===== config.mk =====
export PLATFORM = ihp-sg13g2
export DESIGN_NAME = user_ip_gpio_ctrl
export DESIGN_NICKNAME = d
export VERILOG_FILES = /design/src/rtl/user_ip_gpio_ctrl.sv
export SDC_FILE = /design/constraint.sdc
export NUM_CORES = 1
export LEC_CHECK = 0
export BUFFER_PORTS_ARGS = -buffer_cell sg13g2_buf_2
export CAP_MARGIN = 20
export CORE_MARGIN = 24
export CORE_UTILIZATION = 47
export DETAILED_ROUTE_END_ITERATION = 10
export HOLD_SLACK_MARGIN = 0.03
export PLACE_DENSITY = 0.79
export RECOVER_POWER = 100
export SLEW_MARGIN = 20
export SYNTH_ARGS = -nofsm -noshare
export SYNTH_HDL_FRONTEND = slang
export SYNTH_SLANG_ARGS = --single-unit

===== constraint.sdc =====
create_clock -name clk_i -period 1.5 [get_ports clk_i]
set_clock_uncertainty 0.05 [all_clocks]
set_input_delay 0.075 -clock clk_i [delete_from_list [all_inputs] [get_ports clk_i]]
set_output_delay 0.075 -clock clk_i [all_outputs]
set_load 0.1 [all_outputs]

===== src/rtl/user_ip_gpio_ctrl.sv =====
// ----------------------------------------------------------------------------
// user_ip_gpio_ctrl
//   APB4-mapped GPIO controller for a user IP slot. It provides per-pin
//   direction, output data with set/clear aliases, a 2-flop input
//   synchroniser, and rise/fall edge interrupts with sticky write-1-to-clear
//   status. A single level interrupt is the OR of the status bits.
//
//   Optional feature: define USER_IP_GPIO_DEBOUNCE_EN to add a per-pin
//   debounce filter (counter + filtered flop) with a programmable threshold
//   register. Without the macro, IN and the edge detectors use the
//   synchroniser output directly, and DBNC reads 0.
//
// Ports
//   clk_i       in   1         single clock
//   rst_i       in   1         asynchronous active-high reset
//   psel_i      in   1         APB select
//   penable_i   in   1         APB enable (access phase)
//   pwrite_i    in   1         APB direction, 1 = write
//   paddr_i     in   8         APB byte address (register offset)
//   pwdata_i    in   32        APB write data
//   prdata_o    out  32        APB read data, 0 outside a read access
//   pready_o    out  1         always 1 (zero wait states)
//   pslverr_o   out  1         always 0
//   gpio_in_i   in   GPIO_NUM  raw pad inputs, asynchronous to clk_i
//   gpio_out_o  out  GPIO_NUM  pad output data
//   gpio_oen_o  out  GPIO_NUM  pad output enable, active low
//   irq_o       out  1         level interrupt, |STAT
// ----------------------------------------------------------------------------
module user_ip_gpio_ctrl #(
    parameter logic [7:0] ID       = 8'd255,
    parameter int         GPIO_NUM = 8,
    parameter int         DBNC_W   = 16
) (
    input  logic                clk_i,
    input  logic                rst_i,
    input  logic                psel_i,
    input  logic                penable_i,
    input  logic                pwrite_i,
    input  logic [7:0]          paddr_i,
    input  logic [31:0]         pwdata_i,
    output logic [31:0]         prdata_o,
    output logic                pready_o,
    output logic                pslverr_o,
    input  logic [GPIO_NUM-1:0] gpio_in_i,
    output logic [GPIO_NUM-1:0] gpio_out_o,
    output logic [GPIO_NUM-1:0] gpio_oen_o,
    output logic                irq_o
);

    localparam logic [7:0] A_ID   = 8'h00;
    localparam logic [7:0] A_DIR  = 8'h04;
    localparam logic [7:0] A_OUT  = 8'h08;
    localparam logic [7:0] A_SET  = 8'h0C;
    localparam logic [7:0] A_CLR  = 8'h10;
    localparam logic [7:0] A_IN   = 8'h14;
    localparam logic [7:0] A_RISE = 8'h18;
    localparam logic [7:0] A_FALL = 8'h1C;
    localparam logic [7:0] A_STAT = 8'h20;
    localparam logic [7:0] A_DBNC = 8'h24;

    // Zero-extend a pin-wide vector onto the 32-bit bus; works for GPIO_NUM=32.
    function automatic logic [31:0] zext(input logic [GPIO_NUM-1:0] v);
        logic [31:0] r;
        r = '0;
        r[GPIO_NUM-1:0] = v;
        return r;
    endfunction

    logic wr, rd;
    logic [GPIO_NUM-1:0] wdata;

    logic [GPIO_NUM-1:0] dir_q, dir_d;
    logic [GPIO_NUM-1:0] out_q, out_d;
    logic [GPIO_NUM-1:0] rise_q, rise_d;
    logic [GPIO_NUM-1:0] fall_q, fall_d;
    logic [GPIO_NUM-1:0] stat_q, stat_d;
    logic [GPIO_NUM-1:0] s1_q, s2_q, prev_q;
    logic [GPIO_NUM-1:0] pin_val;      // value seen by IN and the edge detectors
    logic [GPIO_NUM-1:0] ev_set;

    // Bus bits above the pin count (and upper address bits) are intentionally
    // ignored; fold them into one named sink so the intent is explicit.
    logic unused_bus;
    assign unused_bus = ^pwdata_i;

    assign wr    = psel_i & penable_i & pwrite_i;
    assign rd    = psel_i & penable_i & ~pwrite_i;
    assign wdata = pwdata_i[GPIO_NUM-1:0];

    assign pready_o   = 1'b1;
    assign pslverr_o  = 1'b0;
    assign gpio_out_o = out_q;
    assign gpio_oen_o = ~dir_q;
    assign irq_o      = |stat_q;

    // ------------------------------------------------------------------
    // Optional debounce filter between the synchroniser and IN/edges
    // ------------------------------------------------------------------
`ifdef USER_IP_GPIO_DEBOUNCE_EN
    logic [DBNC_W-1:0]   dbnc_q, dbnc_d;
    logic [GPIO_NUM-1:0] f_q;
    logic [DBNC_W-1:0]   cnt_q [GPIO_NUM];

    // Counter runs while the synchronised pin disagrees with the filtered
    // value; the filter adopts the new value once the count reaches DBNC.
    always_ff @(posedge clk_i or posedge rst_i) begin
        if (rst_i) begin
            f_q <= '0;
            for (int i = 0; i < GPIO_NUM; i++) cnt_q[i] <= '0;
        end else begin
            for (int i = 0; i < GPIO_NUM; i++) begin
                if (s2_q[i] == f_q[i]) begin
                    cnt_q[i] <= '0;
                end else if (cnt_q[i] == dbnc_q) begin
                    f_q[i]   <= s2_q[i];
                    cnt_q[i] <= '0;
                end else begin
                    cnt_q[i] <= cnt_q[i] + 1'b1;
                end
            end
        end
    end

    always_comb begin
        dbnc_d = dbnc_q;
        if (wr && paddr_i == A_DBNC) dbnc_d = pwdata_i[DBNC_W-1:0];
    end

    always_ff @(posedge clk_i or posedge rst_i) begin
        if (rst_i) dbnc_q <= '0;
        else       dbnc_q <= dbnc_d;
    end

    assign pin_val = f_q;

    function automatic logic [31:0] dbnc_rd();
        logic [31:0] r;
        r = '0;
        r[DBNC_W-1:0] = dbnc_q;
        return r;
    endfunction
`else
    assign pin_val = s2_q;

    function automatic logic [31:0] dbnc_rd();
        return 32'd0;
    endfunction
`endif

    // Edge events; prev tracks whatever feeds IN so edges and IN agree.
    assign ev_set = (pin_val & ~prev_q & rise_q) | (~pin_val & prev_q & fall_q);

    // ------------------------------------------------------------------
    // Register next-state
    // ------------------------------------------------------------------
    always_comb begin
        dir_d  = dir_q;
        out_d  = out_q;
        rise_d = rise_q;
        fall_d = fall_q;
        stat_d = stat_q;
        if (wr) begin
            case (paddr_i)
                A_DIR:   dir_d  = wdata;
                A_OUT:   out_d  = wdata;
                A_SET:   out_d  = out_q | wdata;
                A_CLR:   out_d  = out_q & ~wdata;
                A_RISE:  rise_d = wdata;
                A_FALL:  fall_d = wdata;
                A_STAT:  stat_d = stat_q & ~wdata;
                default: ;
            endcase
        end
        // A new event beats a same-cycle W1C clear of that bit.
        stat_d = stat_d | ev_set;
    end

    always_ff @(posedge clk_i or posedge rst_i) begin
        if (rst_i) begin
            dir_q  <= '0;
            out_q  <= '0;
            rise_q <= '0;
            fall_q <= '0;
            stat_q <= '0;
            s1_q   <= '0;
            s2_q   <= '0;
            prev_q <= '0;
        end else begin
            dir_q  <= dir_d;
            out_q  <= out_d;
            rise_q <= rise_d;
            fall_q <= fall_d;
            stat_q <= stat_d;
            s1_q   <= gpio_in_i;
            s2_q   <= s1_q;
            prev_q <= pin_val;
        end
    end

    // ------------------------------------------------------------------
    // Read mux (combinational, zero outside a read access)
    // ------------------------------------------------------------------
    always_comb begin
        prdata_o = '0;
        if (rd) begin
            case (paddr_i)
                A_ID:    prdata_o = {24'd0, ID};
                A_DIR:   prdata_o = zext(dir_q);
                A_OUT:   prdata_o = zext(out_q);
                A_IN:    prdata_o = zext(pin_val);
                A_RISE:  prdata_o = zext(rise_q);
                A_FALL:  prdata_o = zext(fall_q);
                A_STAT:  prdata_o = zext(stat_q);
                A_DBNC:  prdata_o = dbnc_rd();
                default: prdata_o = '0;
            endcase
        end
    end

endmodule


# ---- Word-level counts from Yosys, hierarchy flattened
# Index checks and enable logic that the tools add are counted.
dict set report op_classes {
  muxes 5
  n_eq_ne 8
  reduce_logical 7
  bitwise 17
}
# op n
set op_table {}
lappend op_table {{$pmux 8 s7} 1}
lappend op_table {{$and 8x8->8} 6}
lappend op_table {{$eq 8x5->1 const B} 4}
lappend op_table {{$not 8->8} 4}
lappend op_table {{$mux 8} 3}
lappend op_table {{$or 8x8->8} 3}
lappend op_table {{$pmux 8 s3} 1}
lappend op_table {{$eq 8x4->1 const B} 2}
lappend op_table {{$eq 8x3->1 const B} 1}
lappend op_table {{$eq 8x6->1 const B} 1}
lappend op_table {{$logic_not 8->1} 1}
lappend op_table {{$reduce_and 2->1} 4}
lappend op_table {{$reduce_or 8->1} 1}
lappend op_table {{$and 1x1->1} 3}
lappend op_table {{$reduce_bool 3->1} 1}
lappend op_table {{$not 1->1} 1}
dict set report totals {
  register_bits 64
}

# ---- Logic depth before layout (Yosys ltp)
# Gate-level depths: netlist (run 1).
dict set report depth {
  word_depth 5
  ltp_mapped 7
  ltp_nobuf 5
}

# ---- Worst setup path before layout (run 1)
# No wires, ideal clock.
dict set report synth_path {
  kind {in2out}
  start {in paddr_i[4]}
  end {out prdata_o[1]}
  stages 6
  required_ns 1.375
  slack_ns -0.157
  t_arrival_ns 1.532
  path_buffers 1
  cell_sequence {buf_2 > nor3_2 > nor2b_1 > and2_1 > a22oi_1 > o21ai_1}
}
dict set report synth_via {
  elab_chain_len 3
  elab_cells_between_ends 9
}
# element line
set synth_lines {}
lappend synth_lines {{start: declaration} 39} ;# input logic [7:0] paddr_i,
lappend synth_lines {{$eq 8x6->1 (tied with other cells)} 206} ;# case (paddr_i)
lappend synth_lines {{$pmux 8 s7 (*)} 206}
lappend synth_lines {{$mux 8 (*)} 205} ;# if (rd) begin
lappend synth_lines {{end: declaration} 41} ;# output logic [31:0] prdata_o,
# Every way passes the cells marked *; elsewhere a longest branch is shown, timed or not.

# ---- Worst setup path in the final report (run 1)
dict set report layout_path {
  start {reg s2_q[3], in the netlist pin_val[3]}
  end {out prdata_o[3]}
}
dict set report layout_via {
  elab_chain_len 2
}
# element line
set layout_lines {}
lappend layout_lines {{start: declaration} 77} ;# logic [GPIO_NUM-1:0] s1_q, s2_q, prev_q;
lappend layout_lines {{start signal: assignment} 195} ;# s2_q <= s1_q;
lappend layout_lines {{$pmux 8 s7} 206}
lappend layout_lines {{$mux 8} 205}
# Every way passes these cells.

==> results by group, run 1 <==
Setup path
  – Worst EP required: around 1.4 ns
  – Max incr delay on CP: between 0.2 and 0.25 ns
  – Arrival @ worst endpoint: between 1 and 1.5 ns
  – WP buf/inv: 1
  – Largest delay share family, worst path: multiplexers
  – CP Capture Type: output pin
  – Reg2reg end: stat_q[3]
  – CP Max Fanout: 4
  – Startpoint Class: flip-flop
  – Slowest-stage cell, CP: dfrbpq_1
  – Critical Path, Cell by Cell: mux2_1 > a22oi_1 > mux2_1 > o21ai_1 > and2_1 > buf_4
  – Worst r2r src: stat_q[3]
  – R2R depth: 2
  – Crit Path Class: flip-flop to output pin
  – Crit path top cell by count: mux2_1
  – Register-to-register setup slack: around 0.94 ns

Cells and area
  – # diodes: 0
  – Share of layout cells above drive strength 1: 0.138
  – Fillers: 615
  – Nets: roughly 480
  – Area delta synth->final: 22.4%
  – Finished Cell Area: around 0.007 sq mm

Routing
  – Metal4 WL: roughly 570 microns
  – Initial detailed-routing violation count: between 200 and 250
  – Routed wire length per instance: 29.1 microns
  – Wire length on Metal2: 6290 microns
  – Metal3 WL post-DR: 5580 microns
  – Drt first pass iters: 4
  – Post-route ant nets: 0
  – DRC Markers: 0
  – Vias: between 2,000 and 3,000
  – DRT Wirelength: 12,400 microns
  – Vias per Instance: between 6 and 7

Die
  – Core Area: roughly 0.012 sq mm
  – DIE HEIGHT: roughly 160 microns
  – Boundary pin count: 104
  – Num rows: 28
  – Die area: between 0.02 and 0.03 sq mm
  – Tap cell count: 0
  – Die width: roughly 160 microns
  – Initial Util: 0.491

Pwr
  – Power Density: around 560 mW/mm^2
  – Power consumption: 3.93 mW
  – LEAKAGE: about 330 nW
  – Peak supply drop: about 6800 uV

Logic synthesis
  – Post-synthesis sequential area ratio: 0.547
  – Post-Synthesis Cells: approximately 320
  – Count of cell types in the netlist: 28
  – Mean Syn Cell Area: roughly 18 sq um
  – Flops & latches, synth: 64
  – Synthesized area: roughly 0.0057 sq mm
  – Most used DFF post-synth: dfrbpq_1
  – Area leader, netlist: dfrbpq_1
  – Synth warn: 1
  – Yosys top cell area share: 0.547
  – Most frequent cell after synthesis: dfrbpq_1
  – Post-synth top cells: dfrbpq_1, o21ai_1, buf_1
  – Largest cells by area after synthesis: dfrbpq_1, mux2_1, o21ai_1

Clock tree
  – CTS max path bufs: 2
  – TritonCTS Sinks: between 60 and 70
  – CTS tree: done
  – Cts bufs inserted: 17
  – Worst-Skew Late Latency: between 0.3 and 0.4 ns
  – Clock root cell: buf_4
  – H-tree depth: 4
  – Post-CTS setup repair buffer count: 0
  – Clock Pin Slew Worst Setup and Hold Paths: ~0.030 ns

Flow run
  – MaxCap Viol Count: 0

GRT
  – Vias in the first global route: about 2,700
  – Largest net degree at the start of global routing: 17
  – Grt ovf: 0
  – GRT Total Usage: 0.0682
  – Initial antenna violation count: 0
  – First-pass GRT wire length: 19,300 microns

Timing
  – Final WS setup: between 0.1 and 0.15 ns
  – Worst-margin pin slew: approximately 0.43 ns
  – Slew HR: 0.827
  – Hold WS: 0.0929 ns
  – Setup total negative slack: 0 ns
  – Fin crit period: ~1.4 ns
  – RSZ-0062 raised after global routing: false
  – FMAX: between 700 and 800 MHz
  – Pins over their fanout limit: 1
  – Period utilization: 0.917
  – Final Hold Vio Count: 0
  – Final setup violation count: 0
  – Max Slew Vio Count: 0

Place
  – Placement Cell Area: 0.00651 sq mm
  – RePlAce Congestion: approximately 0.54
  – Port Buffers: 53
  – Dpl hpwl: between 9000 and 10,000 microns
  – Post-Place Worst Slack: 0.210 ns

Hold path
  – Worst hold stages: 4
  – Worst Hold Launch: paddr_i[2]
  – Worst hold endpoint: fall_q[1]
  – HP Class: primary input to flip-flop

Status
  – Violated checks: fanout limit
  – Status: finished with violations
==> cell type report <==
class                           count  area [sq um]  share of cell area
Sequential cell                    64          3140               0.447
Tie cell                           26           189              0.0269
Multi-Input combinational cell    196          2160               0.308
Timing Repair Buffer              105          1030               0.146
Inverter                           20           114              0.0163
Clock buffer                       17           392              0.0558
==> tightest hold or removal path, delay by kind of cell <==
family                 cells  cell delay [ns]
and+or+nand+nor            2             0.13
buffers and inverters      1             0.08
muxes                      1             0.12
==> logic make-up after synthesis <==
kind of cell / after synthesis / share of synthesized area
AOI/OAI and AO/OA: 65 / 0.111
buffers and inverters: 57 / 0.0703
DFF: 64 / 0.547
muxes: 29 / 0.0918
other: 2 / 0.00253
and+or+nand+nor: 102 / 0.177
==> where the power goes <==
part | internal (mW) | switching [mW] | total [mW]
registers | 2.31 | 0.0204 | 2.33
logic | 0.0934 | 0.253 | 0.346
clock network | 0.802 | 0.449 | 1.25
==> what timing repair did <==
item,4_1_cts,5_1_grt
hold buffers,17,0
endpoints found under the hold margin,51,0
setup endpoints to repair,0,1
gates resized for setup,0,1
==> sequential cells by signal, indices dropped and copies added, names as in the netlist <==
signal      flops
dir_q           8
fall_q          8
gpio_out_o      8
pin_val         8
prev_q          8
rise_q          8
s1_q            8
stat_q          8
==> per-stage QoR <==
step	util	cells
global placement	0.557	394
floorplan	-	343
CTS	0.615	428
finish	0.601	428
global route	0.601	428
detailed placement	0.557	394
==> worst max path at each step <==
stage	start	cells past startpoint	to
2_1_floorplan	paddr_i[4]	6	prdata_o[1]
3_3_place_gp	paddr_i[5]	7	gpio_out_o[3]
3_5_place_dp	paddr_i[5]	7	gpio_out_o[7]
4_1_cts	pin_val[3]	6	prdata_o[3]
5_1_grt	pin_val[3]	6	prdata_o[3]
6_report	pin_val[3]	6	prdata_o[3]
==> per-layer routing <==
metal	up-vias	part of all wire	global-route usage
Metal2	1220	0.51	0.170
Metal3	90	0.45	0.108
Metal5	-	0	0
Metal4	0	0.046	0.00264
Metal1	1335	-	-
==> layout by cell type (no fill, tap or decap), drive strengths merged, types with 2 or more instances in the layout <==
cell type / instances
inv: 20
buf: 105
nand3: 22
a21oi: 2
nor2b: 8
nor4: 4
mux2: 29
dlygate4sd3: 17
nand2b: 8
tielo: 25
o21ai: 45
nand3b: 17
nand2: 16
and2: 13
dfrbpq: 64
a22oi: 9
nor3: 5
a21o: 9
nor2: 6
Note: power is estimated with default switching activity, not from simulation.
==> run 2, diff against run 1 <==
CORE_UTILIZATION = 52   (was 47)
PLACE_DENSITY = 0.83   (was 0.79)
clock period = 1.4 ns   (was 1.5 ns; I/O delays follow)
==> run 2 against run 1 <==
The flow still finishes with violations (fanout limit). Register-to-register slack worse by 0.09 ns. Count of clock-buffer cells in the layout is the same. Via count shrank 1.1%. Critical endpoint unchanged. Combinational power up 8.4%. Largest cell class unchanged. Sequential power is 7% higher.
==> results by group, run 2 (synthesis gave the netlist of run 1 again) <==
Cells and area
  – Fin cells: 427 (-0.23%)
  – Commonest non-fill, non-tap cells in the layout: dfrbpq_1, buf_2, o21ai_1
  – # diodes: 0 (unchanged)
  – Leading cell type in the layout, fill and taps excluded: dfrbpq_1
  – Fillers: 495 (-20%)
  – FF+latch area: 0.00314 sq mm (+0.17%)
  – Share of layout cells above drive strength 1: 0.211 (+0.0729)
  – Multi-input gate area: 0.00219 sq mm (+1.2%)
  – Area delta synth->final: 24.7%
  – Nets: 482 (-0.21%)

Timing
  – Worst-margin pin slew: 0.284 ns (-0.150 ns)
  – RSZ-0062 raised after global routing: true
  – Pins over their fanout limit: 1 (unchanged)
  – Hold WS: 0.0794 ns (-0.0135 ns)
  – Max Slew Vio Count: 0 (unchanged)
  – Period utilization: 0.940
  – FMAX: ~760 MHz
  – Final Hold Vio Count: 0 (unchanged)
  – Final setup violation count: 0 (unchanged)
  – Fin crit period: between 1 and 1.5 ns
  – Final WS setup: 0.0846 ns (-0.0393 ns)
  – Slew HR: 0.887 (+0.0597)

Setup path
  – CP Capture Type: output pin
  – Crit path top cell by count: mux2_1
  – Slowest-stage cell, CP: dfrbpq_2
  – Startpoint Class: flip-flop
  – Reg2reg end: stat_q[5]
  – Worst EP required: 1.28 ns (-0.09 ns)
  – Arrival @ worst endpoint: 1.20 ns (-0.05 ns)
  – R2R depth: 2 (unchanged)
  – Worst r2r src: stat_q[5]
  – Max incr delay on CP: 0.20 ns (about the same)
  – Critical Path, Cell by Cell: mux2_1 > a22oi_1 > mux2_1 > o21ai_1 > and2_1 > buf_8
  – Worst setup endpoint: prdata_o[3]
  – Crit path launch: pin_val[3]
  – CP Max Fanout: 4 (unchanged)
  – Crit Path Class: flip-flop to output pin
  – Register-to-register setup slack: 0.85 ns (-0.09 ns)

GRT
  – Initial antenna violation count: 0 (unchanged)
  – GRT Total Usage: 0.0736 (+0.00532)
  – Grt ovf: 0 (unchanged)
  – Largest net degree at the start of global routing: 17 (unchanged)
  – Vias in the first global route: 2,680 (+0.90%)
  – First-pass GRT wire length: 19,000 microns (-1.6%)

Clock tree
  – Clock root cell: buf_4
  – H-tree depth: 4 (unchanged)
  – TritonCTS Sinks: 64 (unchanged)
  – Clock Pin Slew Worst Setup and Hold Paths: 0.03 ns (about the same)
  – CTS max path bufs: 2 (unchanged)
  – CTS tree: done
  – Worst-Skew Late Latency: 0.33 ns (about the same)
  – Cts bufs inserted: 17 (unchanged)

Routing
  – Vias per Instance: 6.12 (-0.90%)
  – Vias: 2,615 (-1.1%)
  – Routed wire length per instance: 29.1 microns (+0.20%)
  – Post-route ant nets: 0 (unchanged)
  – DRC Markers: 0 (unchanged)
  – DRT Wirelength: 12,400 microns (about the same)
  – Initial detailed-routing violation count: 202 (-10%)
  – Drt first pass iters: 4 (unchanged)

Place
  – Dpl hpwl: 9620 microns (+0.39%)
  – Placed cell count: 393 (-0.25%)
  – RePlAce Congestion: 0.520 (-3.3%)
  – Port Buffers: 53 (unchanged)
  – Post-Place Worst Slack: 0.0658 ns (-0.144 ns)

Status
  – Status: finished with violations
  – Violated checks: fanout limit

Die
  – Die width: 153 microns (-3.4%)
  – Num rows: 27 (-3.6%)
  – Tap cell count: 0 (unchanged)
  – Die area: 0.0234 sq mm (-6.8%)
  – Initial Util: 0.537 (+0.0462)
  – DIE HEIGHT: 153 microns (-3.4%)
  – Core Area: 0.0107 sq mm (-8.6%)
  – Boundary pin count: 104 (unchanged)

Pwr
  – Power Density: 590 mW/mm^2 (+5.4%)
  – LEAKAGE: 274 nW (-18%)
  – Peak supply drop: 6040 uV (-11%)

Hold path
  – HP Class: primary input to flip-flop

Flow run
  – MaxCap Viol Count: 0 (unchanged)
[run 2: critical path, delay by kind of cell, from the launching register on]
| family | cells | cell delay, ns |
|---|---|---|
| flops | 1 | 0.20 |
| buf+inv | 1 | 0.11 |
| mux | 2 | 0.24 |
| simple gates | 1 | 0.13 |
| compound gates | 2 | 0.17 |
[run 2: timing repair]
action	in CTS	in global routing
setup buffers	0	0
pin swaps	0	3
endpoints found under the hold margin	52	0
setup endpoints to repair	1	4
hold buffers	17	0
resized for setup	1	6
[run 2: where the power goes]
group | total, mW | internal, mW | switching [mW]
Combinational | 0.375 | 0.103 | 0.272
Clock | 1.35 | 0.859 | 0.489
Sequential | 2.50 | 2.48 | 0.0221
Total | 4.22 | 3.44 | 0.782
[run 2: final cells by class]
class,count,share of cell area
Multi-Input combinational cell,196,0.306
Tie cell,26,0.0264
Sequential cell,64,0.439
Clock buffer,17,0.0548
Timing Repair Buffer,104,0.158
Inverter,20,0.0162
[run 2: worst min path at each step]
stage | start | endpoint | slack [ns] | cells past startpoint
after floorplan | gpio_in_i[0] | s1_q[0] | 0.05 | 0
after global placement | gpio_in_i[0] | s1_q[0] | 0.11 | 1
after detailed placement | gpio_in_i[2] | s1_q[2] | 0.11 | 1
after CTS | paddr_i[2] | fall_q[5] | 0.07 | 4
after global routing | paddr_i[2] | fall_q[5] | 0.06 | 4
final | paddr_i[2] | fall_q[5] | 0.08 | 4
[run 2: through the flow]
step	utilization	power (mW)	instance area (sq um)	TNS, ns
2_1_floorplan	-	2.79	5950	-1.02
3_3_place_gp	0.604	2.85	6450	0
3_5_place_dp	0.604	2.86	6450	0
4_1_cts	0.667	4.24	7130	0
5_1_grt	0.670	4.34	7150	-0.0120
6_report	0.670	4.22	7150	0
[run 2: layer usage]
layer / vias up / track usage / routed length (microns)
Metal5: - / 0 / 0
Metal4: 0 / 0.000965 / 630
Metal3: 111 / 0.112 / 5150
Metal2: 1183 / 0.190 / 6650
Metal1: 1321 / - / -
